This design was run with modified .lib files in place of the original ASAP7 PDK's. Gate delays, capacitances and power were changed (see the excerpt below), so these are not the results of the original ASAP7. The PDK's .lef, .gds and wire RC files are unchanged.

`config.mk`:
```
export PLATFORM = asap7
export DESIGN_NAME = hslp_mul_pipe
export DESIGN_NICKNAME = d
export VERILOG_FILES = /design/src/rtl/hslp_mul_pipe.sv
export SDC_FILE = /design/constraint.sdc
export NUM_CORES = 1
export LEC_CHECK = 0
export BUFFER_PORTS_ARGS = -buffer_cell BUFx2_ASAP7_75t_R
export CELL_PAD_IN_SITES_DETAIL_PLACEMENT = 0
export CELL_PAD_IN_SITES_GLOBAL_PLACEMENT = 1
export CORE_UTILIZATION = 53
export CORNER = TC
export DETAILED_ROUTE_END_ITERATION = 16
export PLACE_DENSITY = 0.85
export REMOVE_ABC_BUFFERS = 1
export SYNTH_ARGS = -nofsm -noshare
export SYNTH_HDL_FRONTEND = slang
export SYNTH_SLANG_ARGS = --single-unit
export TC_NLDM_LIB_FILES = /design/modified/asap7sc7p5t_AO_RVT_TT_nldm_211120.lib /design/modified/asap7sc7p5t_INVBUF_RVT_TT_nldm_220122.lib /design/modified/asap7sc7p5t_OA_RVT_TT_nldm_211120.lib /design/modified/asap7sc7p5t_SIMPLE_RVT_TT_nldm_211120.lib /design/modified/asap7sc7p5t_SEQ_RVT_TT_nldm_220123.lib
export TNS_END_PERCENT = 10
```
`constraint.sdc`:
```
# times in ps, capacitances in fF
create_clock -name clk -period 2240 [get_ports clk]
set_input_delay 336 -clock clk [delete_from_list [all_inputs] [get_ports clk]]
set_output_delay 336 -clock clk [all_outputs]
set_load 2 [all_outputs]
```
`src/rtl/hslp_mul_pipe.sv`:
```
// Pipelined HSLP approximate multiplier: per-quadrant low-bit truncation, 3-stage
// valid/ready pipeline, per-result error flag and saturating error counter.
module hslp_mul_pipe #(
    parameter int WIDTH     = 8,
    parameter int TRUNC     = 2,
    parameter int ERR_CNT_W = 16
) (
    input  logic                   clk,
    input  logic                   rst,
    input  logic                   in_valid,
    output logic                   in_ready,
    input  logic [WIDTH-1:0]       a,
    input  logic [WIDTH-1:0]       b,
    input  logic [3:0]             mode,
    output logic                   out_valid,
    input  logic                   out_ready,
    output logic [2*WIDTH-1:0]     prod,
    output logic                   approx_err,
    input  logic                   err_clr,
    output logic [ERR_CNT_W-1:0]   err_cnt
);
    localparam int HALF = WIDTH / 2;
    localparam int PW   = 2 * WIDTH;
    localparam logic [WIDTH-1:0] TRUNC_MASK = ~((WIDTH'(1) << TRUNC) - WIDTH'(1));

    logic                 advance;
    logic                 s1_valid_reg;
    logic [WIDTH-1:0]     s1_a_reg;
    logic [WIDTH-1:0]     s1_b_reg;
    logic [3:0]           s1_mode_reg;
    logic                 s2_valid_reg;
    logic [PW-1:0]        s2_exact_reg;
    logic [WIDTH-1:0]     s2_q [4];
    logic                 out_valid_reg;
    logic [PW-1:0]        prod_reg;
    logic                 approx_err_reg;
    logic [PW-1:0]        prod_next;
    logic                 approx_err_next;
    logic [ERR_CNT_W-1:0] err_cnt_reg;

    // All stages move in lockstep; a stalled output freezes the whole pipe.
    assign advance  = !out_valid_reg || out_ready;
    assign in_ready = advance;

    always_ff @(posedge clk) begin
        if (rst) begin
            s1_valid_reg <= 1'b0;
            s1_a_reg     <= '0;
            s1_b_reg     <= '0;
            s1_mode_reg  <= '0;
        end else if (advance) begin
            s1_valid_reg <= in_valid;
            s1_a_reg     <= a;
            s1_b_reg     <= b;
            s1_mode_reg  <= mode;
        end
    end

    // Quadrant index gi: bit 1 selects the high half of a, bit 0 the high half of b.
    genvar gi;
    generate
        for (gi = 0; gi < 4; gi++) begin : g_quad
            logic [HALF-1:0]  op_a;
            logic [HALF-1:0]  op_b;
            logic [WIDTH-1:0] q_exact;
            logic [WIDTH-1:0] q_appr;
            logic [WIDTH-1:0] q_reg;

            if (gi >= 2) begin : g_ah
                assign op_a = s1_a_reg[WIDTH-1:HALF];
            end else begin : g_al
                assign op_a = s1_a_reg[HALF-1:0];
            end
            if ((gi % 2) == 1) begin : g_bh
                assign op_b = s1_b_reg[WIDTH-1:HALF];
            end else begin : g_bl
                assign op_b = s1_b_reg[HALF-1:0];
            end

            assign q_exact = WIDTH'(op_a) * WIDTH'(op_b);
            assign q_appr  = s1_mode_reg[gi] ? (q_exact & TRUNC_MASK) : q_exact;

            always_ff @(posedge clk) begin
                if (rst) begin
                    q_reg <= '0;
                end else if (advance) begin
                    q_reg <= q_appr;
                end
            end

            assign s2_q[gi] = q_reg;
        end
    endgenerate

    always_ff @(posedge clk) begin
        if (rst) begin
            s2_valid_reg <= 1'b0;
            s2_exact_reg <= '0;
        end else if (advance) begin
            s2_valid_reg <= s1_valid_reg;
            s2_exact_reg <= PW'(s1_a_reg) * PW'(s1_b_reg);
        end
    end

    always_comb begin
        prod_next       = {s2_q[3], WIDTH'(0)}
                        + ((PW'(s2_q[2]) + PW'(s2_q[1])) << HALF)
                        + PW'(s2_q[0]);
        approx_err_next = (prod_next != s2_exact_reg);
    end

    always_ff @(posedge clk) begin
        if (rst) begin
            out_valid_reg  <= 1'b0;
            prod_reg       <= '0;
            approx_err_reg <= 1'b0;
        end else if (advance) begin
            out_valid_reg  <= s2_valid_reg;
            prod_reg       <= prod_next;
            approx_err_reg <= approx_err_next;
        end
    end

    // Clear wins over a simultaneous erroring handshake, which is then not counted.
    always_ff @(posedge clk) begin
        if (rst || err_clr) begin
            err_cnt_reg <= '0;
        end else if (out_valid_reg && out_ready && approx_err_reg
                     && (err_cnt_reg != {ERR_CNT_W{1'b1}})) begin
            err_cnt_reg <= err_cnt_reg + ERR_CNT_W'(1);
        end
    end

    assign out_valid  = out_valid_reg;
    assign prod       = prod_reg;
    assign approx_err = approx_err_reg;
    assign err_cnt    = err_cnt_reg;

endmodule

```
`asap7_excerpts/config.mk`:
```
# Excerpt of asap7/config.mk
# A value set with ?= is a default, which the design's own settings replace.
export DONT_USE_CELLS          = *x1p*_ASAP7* *xp*_ASAP7*
export DONT_USE_CELLS          += SDF* ICG*
export IO_PLACER_H             ?= M4
export IO_PLACER_V             ?= M5
export PLACE_DENSITY ?= 0.60
export MIN_ROUTING_LAYER       ?= M2
export MIN_CLK_ROUTING_LAYER   ?= M4
export MAX_ROUTING_LAYER       ?= M7
```
`asap7_excerpts/tech.lef`:
```
# Excerpt of asap7/lef/asap7_tech_1x_201209.lef
LAYER M1
  TYPE ROUTING ;
  DIRECTION VERTICAL ;
  PITCH 0.036 ;
  WIDTH 0.018 ;
END M1
LAYER M2
  TYPE ROUTING ;
  DIRECTION HORIZONTAL ;
  WIDTH 0.018 ;
  PITCH 0.045 0.036 ;
END M2
LAYER M3
  TYPE ROUTING ;
  DIRECTION VERTICAL ;
  PITCH 0.036 ;
  WIDTH 0.018 ;
END M3
LAYER M4
  TYPE ROUTING ;
  DIRECTION HORIZONTAL ;
  PITCH 0.048 ;
  WIDTH 0.024 ;
END M4
LAYER M5
  TYPE ROUTING ;
  DIRECTION VERTICAL ;
  PITCH 0.048 ;
  WIDTH 0.024 ;
END M5
LAYER M6
  TYPE ROUTING ;
  DIRECTION HORIZONTAL ;
  PITCH 0.064 ;
  WIDTH 0.032 ;
END M6
LAYER M7
  TYPE ROUTING ;
  DIRECTION VERTICAL ;
  PITCH 0.064 ;
  WIDTH 0.032 ;
  TYPE ROUTING ;
  DIRECTION VERTICAL ;
END M7
# Excerpt of asap7/lef/asap7sc7p5t_28_R_1x_220121a.lef
SITE asap7sc7p5t
  CLASS CORE ;
  SIZE 0.054 BY 0.270 ;
END asap7sc7p5t
```
`asap7_excerpts/setRC.tcl`:
```
# Excerpt of asap7/setRC.tcl
# kohm/um and fF/um, for estimates until the routed wires are extracted.
set_layer_rc -layer M2 -resistance 4.62311E-02 -capacitance 1.84542E-01
set_layer_rc -layer M3 -resistance 3.63251E-02 -capacitance 1.53955E-01
set_layer_rc -layer M4 -resistance 2.03083E-02 -capacitance 1.89434E-01
set_layer_rc -layer M5 -resistance 1.93005E-02 -capacitance 1.71593E-01
set_layer_rc -layer M6 -resistance 1.18619E-02 -capacitance 1.76146E-01
set_layer_rc -layer M7 -resistance 1.25311E-02 -capacitance 1.47030E-01
set_wire_rc -signal -resistance 3.23151E-02 -capacitance 1.73323E-01
set_wire_rc -clock -resistance 5.13971E-02 -capacitance 1.44549E-01
```
`asap7_excerpts/modified/cells.lib`:
```
/* modified .lib: these are not the original PDK's values */
/* Excerpt of the modified library that the flow read. It holds, for a selection of cell families,
   the type with the most instances after synthesis (run 1). Some cells of the worst setup path
   after layout (run 1) are included. Delay tables are given for some arcs of that path, cut to the
   rows and columns near its slews and loads. Further tables are examples, with their first few
   index points only. Units and nominal conditions, the same in each file, are given once.
   Everything else is left out. */
/* /design/modified/asap7sc7p5t_AO_RVT_TT_nldm_211120.lib (modified) */
library (asap7sc7p5t_AO_RVT_TT_nldm_211120) {
  delay_model : table_lookup;
  capacitive_load_unit (1,ff);
  leakage_power_unit : "1pW";
  time_unit : "1ps";
  voltage_unit : "1V";
  input_threshold_pct_fall : 50;
  input_threshold_pct_rise : 50;
  nom_voltage : 0.7;
  output_threshold_pct_fall : 50;
  output_threshold_pct_rise : 50;
  slew_lower_threshold_pct_fall : 10;
  slew_lower_threshold_pct_rise : 10;
  slew_upper_threshold_pct_fall : 90;
  slew_upper_threshold_pct_rise : 90;
  lu_table_template (delay_template_7x7_x1) {
    variable_1 : input_net_transition;
    variable_2 : total_output_net_capacitance;
  }
  cell (AO21x1_ASAP7_75t_R) {
    area : 0.08748;
    leakage_power () {
      value : 77.6531;
    }
    pin (Y) {
      direction : output;
      function : "(A1 * A2) + (B)";
      timing () {
        related_pin : "A1";
        timing_sense : positive_unate;
        timing_type : combinational;
        cell_rise (delay_template_7x7_x1) {
          index_1 ("5, 10, 20");
          index_2 ("0.72, 1.44");
          values ( \
            "18.8479, 22.5473", \
            "20.1003, 23.7979", \
            "22.4008, 26.1023" \
          );
        }
      }
    }
    pin (A1) {
      direction : input;
      capacitance : 0.761754;
      rise_capacitance : 0.761754;
      fall_capacitance : 0.750046;
    }
    pin (A2) {
      direction : input;
      capacitance : 0.780927;
      rise_capacitance : 0.780927;
      fall_capacitance : 0.780366;
    }
    pin (B) {
      direction : input;
      capacitance : 0.78191;
      rise_capacitance : 0.773379;
      fall_capacitance : 0.78191;
    }
  }
}
/* /design/modified/asap7sc7p5t_INVBUF_RVT_TT_nldm_220122.lib (modified) */
library (asap7sc7p5t_INVBUF_RVT_TT_nldm_211120) {
  lu_table_template (delay_template_7x7_x1) {
    variable_1 : input_net_transition;
    variable_2 : total_output_net_capacitance;
  }
  cell (BUFx2_ASAP7_75t_R) {
    area : 0.0729;
    leakage_power () {
      value : 58.6632;
    }
    pin (Y) {
      direction : output;
      function : "A";
      timing () {
        related_pin : "A";
        timing_sense : positive_unate;
        timing_type : combinational;
        cell_fall (delay_template_7x7_x1) {
          index_1 ("5, 10, 20, 40, 80, 160, 320");
          index_2 ("1.44, 2.88");
          values ( \
            "22.5322, 26.2516", \
            "24.5882, 28.3341", \
            "29.0778, 32.7193", \
            "36.931, 40.7744", \
            "47.7637, 51.9045", \
            "62.7602, 67.3499", \
            "82.7456, 88.0748" \
          );
        }
      }
    }
    pin (A) {
      direction : input;
      capacitance : 0.59305;
      rise_capacitance : 0.59305;
      fall_capacitance : 0.592995;
    }
  }
  cell (BUFx6f_ASAP7_75t_R) {
    area : 0.1458;
    pin (Y) {
      direction : output;
      function : "A";
      timing () {
        related_pin : "A";
        timing_sense : positive_unate;
        timing_type : combinational;
        cell_rise (delay_template_7x7_x1) {
          index_1 ("10, 20, 40");
          index_2 ("23.04, 46.08, 92.16");
          values ( \
            "37.8708, 56.8147, 94.4728", \
            "41.8614, 60.702, 98.2877", \
            "48.138, 67.019, 104.681" \
          );
        }
      }
    }
    pin (A) {
      direction : input;
      capacitance : 1.33519;
      rise_capacitance : 1.33388;
      fall_capacitance : 1.33519;
    }
  }
  cell (INVx1_ASAP7_75t_R) {
    area : 0.04374;
    leakage_power () {
      value : 29.6721;
    }
    pin (Y) {
      direction : output;
      function : "!A";
    }
    pin (A) {
      direction : input;
      capacitance : 0.595131;
      rise_capacitance : 0.595131;
      fall_capacitance : 0.594861;
    }
  }
  cell (INVx2_ASAP7_75t_R) {
    area : 0.05832;
    pin (Y) {
      direction : output;
      function : "!A";
      timing () {
        related_pin : "A";
        timing_sense : negative_unate;
        timing_type : combinational;
        cell_fall (delay_template_7x7_x1) {
          index_1 ("160, 320");
          index_2 ("5.76, 11.52, 23.04, 46.08");
          values ( \
            "39.0673, 56.5085, 82.539, 120.855", \
            "51.8275, 76.0909, 111.714, 164.237" \
          );
        }
      }
    }
    pin (A) {
      direction : input;
      capacitance : 1.1451;
      rise_capacitance : 1.1451;
      fall_capacitance : 1.14395;
    }
  }
}
/* /design/modified/asap7sc7p5t_OA_RVT_TT_nldm_211120.lib (modified) */
library (asap7sc7p5t_OA_RVT_TT_nldm_211120) {
  lu_table_template (delay_template_7x7_x1) {
    variable_1 : input_net_transition;
    variable_2 : total_output_net_capacitance;
  }
  cell (OA211x2_ASAP7_75t_R) {
    area : 0.11664;
    leakage_power () {
      value : 64.9629;
    }
    pin (Y) {
      direction : output;
      function : "(A1 * B * C) + (A2 * B * C)";
      timing () {
        related_pin : "A1";
        timing_sense : positive_unate;
        timing_type : combinational;
        cell_rise (delay_template_7x7_x1) {
          index_1 ("5, 10");
          index_2 ("1.44, 2.88");
          values ( \
            "31.259, 36.2338", \
            "32.9333, 37.9142" \
          );
        }
      }
    }
    pin (A1) {
      direction : input;
      capacitance : 0.673567;
      rise_capacitance : 0.66671;
      fall_capacitance : 0.673567;
    }
    pin (A2) {
      direction : input;
      capacitance : 0.713333;
      rise_capacitance : 0.712978;
      fall_capacitance : 0.713333;
    }
    pin (B) {
      direction : input;
      capacitance : 0.543461;
      rise_capacitance : 0.543461;
      fall_capacitance : 0.534818;
    }
    pin (C) {
      direction : input;
      capacitance : 0.558147;
      rise_capacitance : 0.558147;
      fall_capacitance : 0.546281;
    }
  }
}
/* /design/modified/asap7sc7p5t_SIMPLE_RVT_TT_nldm_211120.lib (modified) */
library (asap7sc7p5t_SIMPLE_RVT_TT_nldm_211120) {
  lu_table_template (delay_template_7x7_x1) {
    variable_1 : input_net_transition;
    variable_2 : total_output_net_capacitance;
  }
  power_lut_template (power_template_7x7_x1) {
    variable_1 : input_transition_time;
    variable_2 : total_output_net_capacitance;
  }
  cell (AND2x2_ASAP7_75t_R) {
    area : 0.08748;
    leakage_power () {
      value : 73.3951;
    }
    pin (Y) {
      direction : output;
      function : "(A * B)";
      timing () {
        related_pin : "A";
        timing_sense : positive_unate;
        timing_type : combinational;
        cell_rise (delay_template_7x7_x1) {
          index_1 ("5, 10, 20");
          index_2 ("1.44, 2.88, 5.76");
          values ( \
            "15.5011, 18.3594, 23.3256", \
            "16.4673, 19.3171, 24.3024", \
            "18.3089, 21.1538, 26.1263" \
          );
        }
      }
    }
    pin (A) {
      direction : input;
      capacitance : 0.628324;
      rise_capacitance : 0.628324;
      fall_capacitance : 0.611134;
    }
    pin (B) {
      direction : input;
      capacitance : 0.684219;
      rise_capacitance : 0.683832;
      fall_capacitance : 0.684219;
    }
  }
  cell (FAx1_ASAP7_75t_R) {
    area : 0.20412;
    leakage_power () {
      value : 80.6318;
    }
    pin (CON) {
      direction : output;
      function : "(!A * !B) + (!A * !CI) + (!B * !CI)";
      timing () {
        related_pin : "A";
        timing_sense : negative_unate;
        timing_type : combinational;
        cell_rise (delay_template_7x7_x1) {
          index_1 ("5, 10, 20");
          index_2 ("0.72, 1.44, 2.88");
          values ( \
            "17.0978, 22.1133, 32.0896", \
            "18.522, 23.5854, 33.5495", \
            "21.0704, 26.1275, 36.1312" \
          );
        }
      }
      internal_power () {
        related_pin : "CI";
        when : "(!A * B)";
        rise_power (power_template_7x7_x1) {
          index_1 ("5, 10");
          index_2 ("0.72, 1.44, 2.88");
          values ( \
            "0.160101, 0.160723, 0.161312", \
            "0.158968, 0.159516, 0.16024" \
          );
        }
      }
    }
    pin (SN) {
      direction : output;
      function : "(A * B * !CI) + (A * !B * CI) + (!A * B * CI) + (!A * !B * !CI)";
    }
    pin (A) {
      direction : input;
      capacitance : 2.24716;
      rise_capacitance : 2.24265;
      fall_capacitance : 2.24716;
    }
    pin (B) {
      direction : input;
      capacitance : 2.45595;
      rise_capacitance : 2.45491;
      fall_capacitance : 2.45595;
    }
    pin (CI) {
      direction : input;
      capacitance : 1.83819;
      rise_capacitance : 1.83553;
      fall_capacitance : 1.83819;
    }
  }
  cell (NAND2x1_ASAP7_75t_R) {
    area : 0.08748;
    leakage_power () {
      value : 71.1637;
    }
    pin (Y) {
      direction : output;
      function : "(!A) + (!B)";
      timing () {
        related_pin : "A";
        timing_sense : negative_unate;
        timing_type : combinational;
        cell_rise (delay_template_7x7_x1) {
          index_1 ("5, 10, 20");
          index_2 ("0.72, 1.44, 2.88");
          values ( \
            "13.1789, 16.9435, 24.286", \
            "15.3575, 19.2456, 26.5636", \
            "20.0034, 23.8182, 31.2269" \
          );
        }
      }
    }
    pin (A) {
      direction : input;
      capacitance : 1.28724;
      rise_capacitance : 1.28724;
      fall_capacitance : 1.24016;
    }
    pin (B) {
      direction : input;
      capacitance : 1.28743;
      rise_capacitance : 1.2855;
      fall_capacitance : 1.28743;
    }
  }
  cell (NOR2x1_ASAP7_75t_R) {
    area : 0.08748;
    leakage_power () {
      value : 47.5964;
    }
    pin (Y) {
      direction : output;
      function : "(!A * !B)";
      timing () {
        related_pin : "B";
        timing_sense : negative_unate;
        timing_type : combinational;
        cell_rise (delay_template_7x7_x1) {
          index_1 ("10, 20, 40");
          index_2 ("0.72, 1.44, 2.88");
          values ( \
            "9.42205, 12.3475, 17.8212", \
            "11.9096, 15.3504, 20.9743", \
            "15.2053, 19.8015, 27.0248" \
          );
        }
      }
    }
    pin (A) {
      direction : input;
      capacitance : 1.00136;
      rise_capacitance : 0.963743;
      fall_capacitance : 1.00136;
    }
    pin (B) {
      direction : input;
      capacitance : 1.01718;
      rise_capacitance : 1.01718;
      fall_capacitance : 1.01471;
    }
  }
  cell (OR2x2_ASAP7_75t_R) {
    area : 0.08748;
    leakage_power () {
      value : 87.1079;
    }
    pin (Y) {
      direction : output;
      function : "(A) + (B)";
      timing () {
        related_pin : "A";
        timing_sense : positive_unate;
        timing_type : combinational;
        cell_rise (delay_template_7x7_x1) {
          index_1 ("5, 10, 20");
          index_2 ("1.44, 2.88, 5.76");
          values ( \
            "14.5783, 17.2365, 21.9918", \
            "15.9683, 18.6391, 23.3966", \
            "18.6216, 21.2579, 26.0134" \
          );
        }
      }
    }
    pin (A) {
      direction : input;
      capacitance : 0.557389;
      rise_capacitance : 0.545004;
      fall_capacitance : 0.557389;
    }
    pin (B) {
      direction : input;
      capacitance : 0.57284;
      rise_capacitance : 0.57284;
      fall_capacitance : 0.571515;
    }
  }
  cell (XNOR2x2_ASAP7_75t_R) {
    area : 0.16038;
    leakage_power () {
      value : 167.941;
    }
    pin (Y) {
      direction : output;
      function : "(A * B) + (!A * !B)";
      timing () {
        related_pin : "A";
        timing_sense : positive_unate;
        timing_type : combinational;
        when : "B";
        cell_rise (delay_template_7x7_x1) {
          index_1 ("5, 10");
          index_2 ("1.44, 2.88");
          values ( \
            "21.4503, 25.0704", \
            "22.5813, 26.2009" \
          );
        }
      }
      internal_power () {
        related_pin : "B";
        when : "!A";
        rise_power (power_template_7x7_x1) {
          index_1 ("5, 10");
          index_2 ("1.44, 2.88, 5.76");
          values ( \
            "0.519072, 0.527381, 0.535545", \
            "0.514876, 0.52284, 0.530705" \
          );
        }
      }
    }
    pin (A) {
      direction : input;
      capacitance : 1.25472;
      rise_capacitance : 1.24923;
      fall_capacitance : 1.25472;
    }
    pin (B) {
      direction : input;
      capacitance : 1.21305;
      rise_capacitance : 1.21305;
      fall_capacitance : 1.07814;
    }
  }
}
/* /design/modified/asap7sc7p5t_SEQ_RVT_TT_nldm_220123.lib (modified) */
library (asap7sc7p5t_SEQ_RVT_TT_nldm_220123) {
  lu_table_template (delay_template_7x7) {
    variable_1 : input_net_transition;
    variable_2 : total_output_net_capacitance;
  }
  power_lut_template (passive_power_template_7x1) {
    variable_1 : input_transition_time;
  }
  cell (DFFHQNx1_ASAP7_75t_R) {
    area : 0.2916;
    leakage_power () {
      value : 192.979;
    }
    pin (QN) {
      direction : output;
      function : "IQN";
      timing () {
        related_pin : "CLK";
        timing_sense : non_unate;
        timing_type : rising_edge;
        cell_rise (delay_template_7x7) {
          index_1 ("5, 10");
          index_2 ("0.72, 1.44");
          values ( \
            "51.5742, 56.9344", \
            "53.4724, 58.8387" \
          );
        }
      }
    }
    pin (CLK) {
      direction : input;
      capacitance : 0.588673;
      rise_capacitance : 0.588339;
      fall_capacitance : 0.588673;
      internal_power () {
        when : "(!D * !QN)";
        fall_power (passive_power_template_7x1) {
          index_1 ("5, 10");
          values ( \
            "0.52793, 0.524773" \
          );
        }
      }
    }
    pin (D) {
      direction : input;
      capacitance : 0.692939;
      rise_capacitance : 0.692939;
      fall_capacitance : 0.689075;
    }
    ff (IQN,IQNN) {
      clocked_on : "CLK";
      next_state : "!D";
    }
  }
}
```
Results with the modified .lib:
### After elaboration in Yosys (flattened, before gate mapping)

Index checks and enable logic that the tools add are counted.

* logic and storage cells: 35
* flip-flop bits (word level): 104
* input bits: 25
* output and inout bits: 35

* reductions and logical operators: 6
* mux-type cells: 4
* multiply operators: 5
* add/subtract/negate cells: 4
* equal/unequal tests: 2

Operators with widths (number)
* multiplier 4 x 4 -> 8 bit: 4
* adder 16 x 1 -> 16 bit (second input constant): 1
* adder 16 x 13 -> 16 bit: 1
* adder 16 x 8 -> 16 bit: 1
* multiplier 8 x 8 -> 16 bit: 1
* != test 16 bit: 1
* != test 16 bit (second input constant): 1
* adder 8 x 8 -> 9 bit: 1
* two-way mux 2 bit: 4
* logical AND 1 bit: 3
* logical OR 1 bit: 2
* zero test 1 bit: 1

### Longest topological paths before layout

Gate-level depths: netlist (run 1).

* depth after elaboration: 4
* depth in mapped cells: 21
* mapped depth without buffers: 20

### Least setup slack after synthesis (run 1)

OpenSTA, ideal clock, no wires.

* path type: register to register
* from: register s1_a_reg[2]
* to: register s2_exact_reg[14]
* data required time: 2223.0 ps
* period minus slack after synthesis: 814.2 ps
* buffers on the path: 2
* arrival: 797.3 ps
* cell stages (with the launch flop): 19
* setup time: 17.0 ps
* slack: 1425.8 ps
* cells stage by stage: DFFHQNx1 > BUFx2 > OR2x2 > BUFx2 > FAx1 > FAx1 > INVx1 > FAx1 > INVx1 > FAx1 > OA221x2 > OA22x2 > OA21x2 > OA222x2 > MAJx2 > MAJx2 > XNOR2x2 > AO21x1 > AND2x2

* longest elaborated chain between the ends: 1

RTL lines
* start: declaration: line 28 `logic [WIDTH-1:0] s1_a_reg;`
* start signal: assignment: line 48 `s1_a_reg <= '0;`
* start signal: assignment: line 53 `s1_a_reg <= a;`
* multiplier 8 x 8 -> 16 bit: line 101 `s2_exact_reg <= PW'(s1_a_reg) * PW'(s1_b_reg);`
* end signal: assignment: line 101
* end: declaration: line 32 `logic [PW-1:0] s2_exact_reg;`

Every way passes these cells.
A chain may end at the register's enable or synchronous reset.

### Worst setup path after layout (run 1)

* from: input port out_ready
* to: output port in_ready

* longest elaborated chain between the ends: 1

RTL lines
* start: declaration: line 16 `input logic out_ready,`
* logical OR 1 bit: line 42 `assign advance = !out_valid_reg || out_ready;`
* end: declaration: line 11 `output logic in_ready,`

Every way passes these cells.

### Use of the excerpt's cells after synthesis (run 1)

Instances and area
* INVx1: number 136, total area 5.949 sq um
* DFFHQNx1: number 102, total area 29.743 sq um
* NAND2x1: number 83, total area 7.261 sq um
* NOR2x1: number 78, total area 6.823 sq um
* OA211x2: number 76, total area 8.865 sq um
* XNOR2x2: number 71, total area 11.387 sq um
* BUFx2: number 58, total area 4.228 sq um
* FAx1: number 57, total area 11.635 sq um
* OR2x2: number 45, total area 3.937 sq um
* AND2x2: number 40, total area 3.499 sq um
* AO21x1: number 19, total area 1.662 sq um
* BUFx6f: number 3, total area 0.437 sq um
* types not in the excerpt (32): number 202, total area 25.792 sq um
* all cells: number 970, total area 121.218 sq um

### Cell delays on the worst setup path of the routed design (run 1)

With extracted wires. A load is pins plus wire; the timer also models wire resistance, so a delay can differ from the table's value at that load.

* path type: input to output
* input arrival: 336.0 ps

Arcs
* BUFx2: timing arc A->Y, edges fall->fall, wire delay to the input 0.1 ps, slew at the input 0.4 ps, fanout 2, output load 1.65 fF, cell delay 21.1 ps
* NOR2x1: timing arc B->Y, edges fall->rise, wire delay to the input 0.1 ps, slew at the input 12.6 ps, fanout 1, output load 1.45 fF, cell delay 13.1 ps
* BUFx6f: timing arc A->Y, edges rise->rise, wire delay to the input 0.1 ps, slew at the input 20.4 ps, fanout 73, output load 76.90 fF, cell delay 68.7 ps
* INVx2: timing arc A->Y, edges rise->fall, wire delay to the input 4.6 ps, slew at the input 164.2 ps, fanout 20, output load 20.13 fF, cell delay 73.0 ps
* BUFx2: timing arc A->Y, edges fall->fall, wire delay to the input 7.5 ps, slew at the input 107.3 ps, fanout 1, output load 2.11 fF, cell delay 54.8 ps

* arrival: 579.4 ps
* data required time: 1904.0 ps
* slack: 1324.6 ps

Results with the modified .lib:
==> results_dict.tcl, run 1 <==
set metrics [dict create \
    portBuffers 59 \
    p_seq_share_pct 43.3 \
    area_growth_pct 4.64 \
    wire_per_inst_um 1.79 \
    grt_pass1_wl_um 3230 \
    power.density_nw_per_um2 1090 \
    grt_overflow 0 \
    cts_made_buffers 9 \
    layout.cells.non_filler 1092 \
    start_util_pct 54.2 \
    p_leak_nw 70.7 \
    dp.cells 1076 \
    core.rowCount 55 \
    largest_reg_flops 32 \
    synth.distinct_cells 44 \
    ir_drop_v 0.000358 \
    clockRootBuffer "BUFx4" \
    crit_type "in -> out" \
    antennaDiodeCount 0 \
    first_global_vias 6842 \
    cts.clk_slew.worst_paths_ps 53 \
    p_int_uw 84.0 \
    crit_chain "BUFx2, NOR2x1, BUFx6f, INVx2, BUFx2" \
    wl_m2_um 867 \
    yosysSeqAreaShare_pct 24.5 \
    status "complete, no violations" \
    drtIter0Drc 179 \
    wl_m4_um 114 \
    cts_tree "built" \
    die_w_um 17.1 \
    min_path_cells 1 \
    core_um2 224 \
    drt-total-wl_um 1950 \
    synth_seq_cells 102 \
    cpPeakStageDelay_ps 73 \
    hold_viol_final 0 \
    syn_area_um2 121 \
    dp_slack_ps 1320 \
    worstMarginPinSlew_ps 274 \
    skew_ps 11.9 \
    synth_flop_cell "DFFHQNx1" \
    fin_util_pct 56.7 \
    cp.arrival_ps 579 \
    grt_max_degree 80 \
    h-tree-depth 3 \
    avgSynthCellArea_um2 0.125 \
    routed-via-count 7377 \
    switching_power_uw 54.4 \
    postCtsSetupBuffers 0 \
    crit_top_cell "BUFx2" \
    ys_warn_count 1 \
    ctsLongestPathBuffers 2 \
    layout-drive-gt1-share_pct 41.4 \
    min_from "s2_valid_reg$_SDFFE_PP0P_" \
    startpoint_type "primary input" \
    r2r_cells 16 \
    fp.dieH_um 17.1 \
    setup_violations 0 \
    slew_headroom_pct 14.3 \
    p_sw_share_pct 39.3 \
    cp_data_required_time_ps 1904 \
    period_needed_ps 915 \
    whs_endpoint "out_valid$_SDFFE_PP0P_" \
    drc 0 \
    syn-instance-count 970 \
    path_buf_inv 4 \
    comb_power_share_pct 32.2 \
    r2r_setup_slack_ps 1394 \
    insertion_delay_ps 93 \
    p_clk_share_pct 24.5 \
    cts_hold_buf 0 \
    period_share_pct 40.9 \
    rsz0062_at_grt "no" \
    clock-sinks 102 \
    synthArstFlopShare_pct 0 \
    max_freq_mhz 1090 \
    rr_startpoint "s1_a_reg[2]$_SDFFE_PP0P_" \
    hold_class "reg -> reg" \
    cts_resized 0 \
    gp_congestion 0.553 \
    wl_m3_um 935 \
    grt_util_all_layers_pct 8.20 \
    reg2reg_to "s2_exact_reg[14]$_SDFFE_PP0P_" \
    critPathTopFamily "buffers and inverters" \
    slew_violations 0 \
    nets 1059 \
    postRouteAntennaNets 0 \
    slowest_stage "INVx2" \
    cp_max_fo 73 \
    setup_tns_ps 0 \
    dr.pass1.iters 4 \
    dp_hpwl_um 1500 \
    io_pins 60 \
    fin_ws_ps 1325 \
    cp-end-kind "output port" \
    maxCapViolCount 0 \
    avgViaCountPerCell 6.76 \
    die_area_um2 293 \
]
-- placed cells by master, fill, tap and decap left out, drive strengths merged --
cell type  netlist  layout
AND2            40      40
AND3            22      22
AND4             1       1
AND5             1       1
AO21            20      20
AO211            2       2
AO22             2       2
AO221            2       2
AO31             2       2
AO32             1       1
AOI21            6       6
AOI211           3       3
AOI22            2       2
AOI221           2       2
BUF             67      72
CKINVDC          0       5
DFFHQN         102     102
FA              57      57
INV            136     138
MAJ             26      26
NAND2           83      83
NAND3            2       2
NOR2            78      78
NOR3             2       2
OA21            16      16
OA211           76      76
OA22             2       2
OA221            2       2
OA222            2       2
OA31             2       2
OA33             2       2
OAI21            7       7
OAI22            3       3
OR2             45      45
OR3             30      30
OR4              8       8
OR5              3       3
XNOR2           77      77
XOR2            36      36
-- worst max-delay path by stage --
stage / endpoint / slack (ps) / from / depth (start not counted)
floorplan: in_ready / 714 / out_ready / 2
global placement: in_ready / 1319 / out_ready / 5
detailed placement: in_ready / 1320 / out_ready / 5
CTS: in_ready / 1318 / out_ready / 5
global route: in_ready / 1310 / out_ready / 5
finish: in_ready / 1325 / out_ready / 5
-- layout make-up --
| type | count | area (um^2) |
|---|---|---|
| well taps | 110 | 3.21 |
| inverters | 136 | 5.98 |
| flip-flops and latches | 102 | 29.7 |
| repair buffers | 63 | 4.71 |
| clock inverters | 7 | 2.04 |
| clock buffers | 9 | 0.919 |
| fillers | 1296 | 96.9 |
| multi-input cells | 665 | 80.2 |
-- per-stage QoR --
| stage | cell area (um^2) | total power, mW | hold WS, ps |
|---|---|---|---|
| 2_1_floorplan | 116 | 0.102 | 64.0 |
| 3_3_place_gp | 124 | 0.107 | 68.2 |
| 3_5_place_dp | 124 | 0.107 | 68.7 |
| 4_1_cts | 127 | 0.139 | 67.2 |
| 5_1_grt | 127 | 0.143 | 68.3 |
| 6_report | 127 | 0.138 | 65.3 |
-- synthesized netlist by cell type (2+ instances only) --
library cell,number,area [um^2]
AOI221x1,2,0.408
AO31x2,2,0.467
FAx1,57,11.6
AND2x2,40,3.50
OA33x2,2,0.292
AO21x1,19,1.66
OA222x2,2,0.350
OA221x2,2,0.467
BUFx6f,3,0.437
OR4x1,8,0.816
NAND3x1,2,0.321
NOR2x1,78,6.82
XNOR2x2,71,11.4
BUFx3,3,0.262
DFFHQNx1,102,29.7
MAJx2,26,3.41
XOR2x2,36,5.77
XNOR2x1,6,1.05
OAI22x1,3,0.437
NAND2x1,83,7.26
OA31x2,2,0.437
AOI211x1,3,0.525
AOI21x1,6,0.700
OR5x1,3,0.350
AO211x2,2,0.467
NOR3x1,2,0.321
OAI21x1,7,0.816
OA211x2,76,8.86
OR2x2,45,3.94
AOI22x1,2,0.292
OR3x1,30,2.62
AND3x1,22,1.92
AO22x1,2,0.262
INVx1,136,5.95
BUFx2,58,4.23
BUFx4f,3,0.350
OA21x2,16,1.63
OA22x2,2,0.292
-- kinds of logic (layout without fill, tap and decap cells) --
| kind of cell | after synthesis | after routing | share of synthesized area (%) |
|---|---|---|---|
| adders and majority gates | 83 | 83 | 12.4 |
| DFF | 102 | 102 | 24.5 |
| AOI/OAI and AO/OA | 154 | 154 | 15.6 |
| xor gates and xnor gates | 113 | 113 | 15.0 |
| buffers and inverters | 203 | 215 | 9.26 |
| and+or+nand+nor | 315 | 315 | 23.2 |
-- routing by layer --
| layer | track usage, % | part of all wire [%] | up-vias |
|---|---|---|---|
| M1 | - | - | 2993 |
| M2 | 20.8 | 44 | 4109 |
| M3 | 15.9 | 48 | 240 |
| M4 | 1.52 | 5.8 | 35 |
| M5 | 1.82 | 1.8 | 0 |
| M6 | 0 | 0 | 0 |
| M7 | 0 | 0 | - |
-- power by group through the flow --
stage | clock network [mW] | logic (mW) | registers (mW)
detailed placement | 0 | 0.0447 | 0.0623
floorplan | 0 | 0.0408 | 0.0614
global placement | 0 | 0.0444 | 0.0623
finish | 0.0340 | 0.0446 | 0.0599
global route | 0.0362 | 0.0466 | 0.0603
CTS | 0.0344 | 0.0448 | 0.0600
No activity file was read; power rests on OpenSTA's default activity.
==> run 2, diff against run 1 <==
--- a/config.mk
+++ b/config.mk
@@ -8,10 +8,10 @@
 export BUFFER_PORTS_ARGS = -buffer_cell BUFx2_ASAP7_75t_R
 export CELL_PAD_IN_SITES_DETAIL_PLACEMENT = 0
 export CELL_PAD_IN_SITES_GLOBAL_PLACEMENT = 1
-export CORE_UTILIZATION = 53
+export CORE_UTILIZATION = 44
 export CORNER = TC
 export DETAILED_ROUTE_END_ITERATION = 16
-export PLACE_DENSITY = 0.85
+export PLACE_DENSITY = 0.75
 export REMOVE_ABC_BUFFERS = 1
 export SYNTH_ARGS = -nofsm -noshare
 export SYNTH_HDL_FRONTEND = slang
==> constraint.sdc (replaced) <==
# times in ps, capacitances in fF
create_clock -name clk -period 810 [get_ports clk]
set_input_delay 121.5 -clock clk [delete_from_list [all_inputs] [get_ports clk]]
set_output_delay 121.5 -clock clk [all_outputs]
set_load 2 [all_outputs]
Results with the modified .lib:
==> results_dict.tcl, run 2 (synthesis gave the netlist of run 1 again) <==
set metrics [dict create \
    insertion_delay_ps 89 \
    largest_reg_flops 32 \
    n_fill_cell 1447 \
    hold_viol_final 0 \
    start_util_pct 44.5 \
    cp.arrival_ps 847 \
    mostFrequentLayoutCell "INVx1" \
    postPlaceCellArea_um2 126 \
    rsz0062_at_grt "no" \
    cpPeakStageDelay_ps 114 \
    grt_overflow 0 \
    crit_top_cell "FAx1" \
    cp_data_required_time_ps 886 \
    cts_made_buffers 9 \
    maxCapViolCount 0 \
    area_growth_pct 5.47 \
    setup_violations 0 \
    h-tree-depth 3 \
    ir_drop_v 0.00115 \
    power_uw 376 \
    ctsLongestPathBuffers 2 \
    period_needed_ps 771 \
    die_area_um2 346 \
    seq_area_um2 29.7 \
    slew_violations 0 \
    slew_headroom_pct 33.9 \
    p_leak_nw 71.5 \
    final_area_um2 128 \
    wl_m2_um 943 \
    wire_per_inst_um 1.86 \
    skew_ps 8.47 \
    slowest_stage "DFFHQNx1" \
    cp_max_fo 11 \
    drt-total-wl_um 2080 \
    fp.dieH_um 18.6 \
    fin_util_pct 47.0 \
    postRouteAntennaNets 0 \
    core.rowCount 61 \
    postCtsSetupBuffers 0 \
    status "complete, no violations" \
    antennaDiodeCount 0 \
    worstMarginPinSlew_ps 212 \
    avgViaCountPerCell 6.66 \
    first_global_vias 7006 \
    setup_tns_ps 0 \
    hold_class "in -> reg" \
    routed-via-count 7475 \
    period_share_pct 95.1 \
    gp_congestion 0.560 \
    hold_ws_ps 65.4 \
    dr.pass1.iters 4 \
    cts.clk_slew.worst_paths_ps 44 \
    max_freq_mhz 1300 \
    grt_util_all_layers_pct 7.52 \
    drtIter0Drc 224 \
    die_w_um 18.6 \
    drc 0 \
    crit_type "reg -> reg" \
    nets 1077 \
    grt_max_degree 69 \
    wl_m3_um 997 \
    mostFrequentLayoutCells "INVx1 (134), DFFHQNx1 (102), NAND2x1 (83)" \
    io_pins 60 \
    wl_m4_um 104 \
    layout-drive-gt1-share_pct 42.5 \
    grt_pass1_wl_um 3400 \
    dp_hpwl_um 1670 \
    cts_tree "built" \
    startpoint_type "flop" \
    multiInputGateArea_um2 80.2 \
    core_um2 272 \
    portBuffers 59 \
    clockRootBuffer "BUFx4" \
    cts_resized 0 \
    crit_chain "OR2x2, FAx1, FAx1, INVx1, FAx1, INVx1, FAx1, OA221x2, OA22x2, OA21x2, OA222x2, MAJx2, MAJx2, XNOR2x2, AO21x1, AND2x2" \
    cts_hold_buf 0 \
    clock-sinks 102 \
    cp-end-kind "flop" \
    power.density_nw_per_um2 2940 \
]
## run 2: routing by layer
layer,vias to the layer above,part of all wire [%],global-route usage [%]
M1,3027,-,-
M4,33,5.0,1.31
M2,4193,45,19.0
M5,0,1.8,1.70
M6,0,0,0
M3,222,48,14.7
M7,-,0,0
## run 2: power by group
group,switching [mW],internal (mW)
logic,0.0679,0.0622
registers,0.0134,0.148
clock network,0.0623,0.0218
total,0.144,0.232
## run 2: worst paths after layout
kind,endpoint,cells past startpoint,startpoint,slack [ps]
hold reg to reg,out_valid$_SDFFE_PP0P_,1,s2_valid_reg$_SDFFE_PP0P_,68
hold / removal,s1_b_reg[0]$_SDFFE_PP0P_,2,b[0],65
setup / recovery,s2_exact_reg[14]$_SDFFE_PP0P_,16,s1_b_reg[3]$_SDFFE_PP0P_,39
setup reg to reg,s2_exact_reg[14]$_SDFFE_PP0P_,16,s1_b_reg[3]$_SDFFE_PP0P_,39
## run 2: final cells by class
class	instances	share of cell area [%]
multi-input cells	665	62.8
flip-flops and latches	102	23.3
repair buffers	81	4.96
inverters	136	4.68
well taps	122	2.78
clock buffers	11	0.832
clock inverters	5	0.718
## run 2: worst max-delay path, delay by kind of cell (launching register included)
kind | cells | cell delay (ps)
flops | 1 | 114
simple gates | 2 | 56
buf+inv | 2 | 39
compound gates | 5 | 221
xor+xnor | 1 | 28
fa+ha+maj | 6 | 294
## run 2: metrics by stage
stage          instances  setup slack, ps
2_1_floorplan        903             -385
3_3_place_gp        1103             34.8
3_5_place_dp        1103             29.5
4_1_cts             1119             26.8
5_1_grt             1122             17.2
6_report            1122             39.4
==> run 3, diff against run 2 <==
--- a/config.mk
+++ b/config.mk
@@ -8,10 +8,10 @@
 export BUFFER_PORTS_ARGS = -buffer_cell BUFx2_ASAP7_75t_R
 export CELL_PAD_IN_SITES_DETAIL_PLACEMENT = 0
 export CELL_PAD_IN_SITES_GLOBAL_PLACEMENT = 1
-export CORE_UTILIZATION = 44
+export CORE_UTILIZATION = 30
 export CORNER = TC
 export DETAILED_ROUTE_END_ITERATION = 16
-export PLACE_DENSITY = 0.75
+export PLACE_DENSITY_LB_ADDON = 0.1
 export REMOVE_ABC_BUFFERS = 1
 export SYNTH_ARGS = -nofsm -noshare
 export SYNTH_HDL_FRONTEND = slang
Results with the modified .lib:
==> results_dict.tcl, run 3 (synthesis gave the netlist of run 1 again) <==
set metrics [dict create \
    cts_made_buffers 9 \
    grt_overflow 0 \
    grt_max_degree 60 \
    startpoint_type "flop" \
    portBuffers 59 \
    postCtsSetupBuffers 0 \
    die_w_um 22.1 \
    cp-end-kind "flop" \
    skew_ps 7.55 \
    worstMarginPinSlew_ps 217 \
    fp.dieH_um 22.1 \
    hold_class "in -> reg" \
    start_util_pct 30.3 \
    setup_tns_ps 0 \
    drtIter0Drc 157 \
    p_seq_share_pct 41.9 \
    wire_per_inst_um 2.20 \
    io_pins 60 \
    slew_headroom_pct 32.1 \
    mostFrequentLayoutCell "INVx1" \
    setup_violations 0 \
    nets 1078 \
    ir_drop_v 0.00105 \
    comb_power_share_pct 34.1 \
    cts_hold_buf 0 \
    dp.cells 1131 \
    antennaDiodeCount 0 \
    power.density_nw_per_um2 2980 \
    hold_viol_final 0 \
    dp_hpwl_um 2020 \
    grt_util_m2_pct 16.3 \
    die_area_um2 488 \
    drt-total-wl_um 2530 \
    crit_type "reg -> reg" \
    first_global_vias 7067 \
    mostFrequentLayoutCells "INVx1 (134), DFFHQNx1 (102), NAND2x1 (83)" \
    cp_data_required_time_ps 893 \
    period_needed_ps 772 \
    h-tree-depth 3 \
    status "complete, no violations" \
    insertion_delay_ps 93 \
    clockRootBuffer "BUFx4" \
    switching_power_uw 152 \
    grt_pass1_wl_um 3930 \
    dr.pass1.iters 4 \
    use_m4_pct 1.62 \
    p_clk_share_pct 24.0 \
    cts_resized 0 \
    layout-drive-gt1-share_pct 42.6 \
    grt.busiest_layer "M2" \
    avgViaCountPerCell 6.58 \
    clock-sinks 102 \
    n_fill_cell 1958 \
    rsz0062_at_grt "no" \
    cp.arrival_ps 855 \
    p_sw_share_pct 39.5 \
    postRouteAntennaNets 0 \
    p_leak_nw 71.9 \
    slew_violations 0 \
    core_um2 400 \
    routed-via-count 7559 \
    p_int_uw 233 \
    cts.clk_slew.worst_paths_ps 47 \
    cts_tree "built" \
    period_share_pct 95.3 \
    max_freq_mhz 1300 \
    ctsLongestPathBuffers 2 \
    drc 0 \
    gp_congestion 0.540 \
    maxCapViolCount 0 \
    grt_util_all_layers_pct 6.50 \
    m3_usage_pct 12.5 \
    cp_max_fo 11 \
    area_growth_pct 6.75 \
    layout.cells.non_filler 1149 \
    largest_reg_flops 32 \
    core.rowCount 74 \
]
[run 3: per-stage QoR]
stage | util [%] | cell area, um^2 | power, mW | hold WS (ps) | setup WS (ps)
after floorplan | - | 116 | 0.283 | 64.0 | -385
after global placement | 31.6 | 127 | 0.301 | 68.0 | 33.1
after detailed placement | 31.6 | 127 | 0.301 | 67.9 | 29.8
after CTS | 32.3 | 129 | 0.391 | 54.6 | 26.7
after global routing | 32.3 | 129 | 0.402 | 50.6 | 5.77
final | 32.3 | 129 | 0.386 | 61.2 | 38.0
[run 3: path summary, 6_finish.rpt]
kind | slack [ps] | to | depth (start not counted) | start
hold / removal | 61 | s1_a_reg[6]$_SDFFE_PP0P_ | 2 | a[6]
hold reg to reg | 66 | out_valid$_SDFFE_PP0P_ | 1 | s2_valid_reg$_SDFFE_PP0P_
setup reg to reg | 38 | s2_exact_reg[14]$_SDFFE_PP0P_ | 16 | s1_b_reg[3]$_SDFFE_PP0P_
setup / recovery | 38 | s2_exact_reg[14]$_SDFFE_PP0P_ | 16 | s1_b_reg[3]$_SDFFE_PP0P_
[run 3: area by class of cell]
cell class | instances | area [um^2] | area share [%]
clock buffer | 9 | 0.919 | 0.710
clock inverter | 7 | 1.65 | 1.27
multi-input combinational | 665 | 80.2 | 62.0
timing repair buffer | 82 | 6.55 | 5.06
inverter | 136 | 5.98 | 4.62
sequential | 102 | 29.7 | 23.0
tap | 148 | 4.32 | 3.34
[run 3: metal layers]
layer	part of all wire (%)	routed length [um]
M7	0	0
M6	0	0
M5	1.7	42
M4	3.9	98
M3	47	1190
M2	47	1190
[run 3: critical path, stage by stage (launching register included)]
cell and delay [ps]:
DFFHQNx1 116, OR2x2 40, FAx1 58, FAx1 47, INVx1 21, FAx1 37
INVx1 18, FAx1 101, OA221x2 81, OA22x2 43, OA21x2 36, OA222x2 42
MAJx2 27, MAJx2 25, XNOR2x2 28, AO21x1 21, AND2x2 16
[run 3: power by group through the flow]
stage               Clock (mW)  Sequential, mW  Combinational (mW)
finish                  0.0925           0.162               0.132
global route             0.100           0.163               0.139
CTS                     0.0957           0.162               0.133
detailed placement           0           0.168               0.133
global placement             0           0.168               0.133
floorplan                    0           0.170               0.113
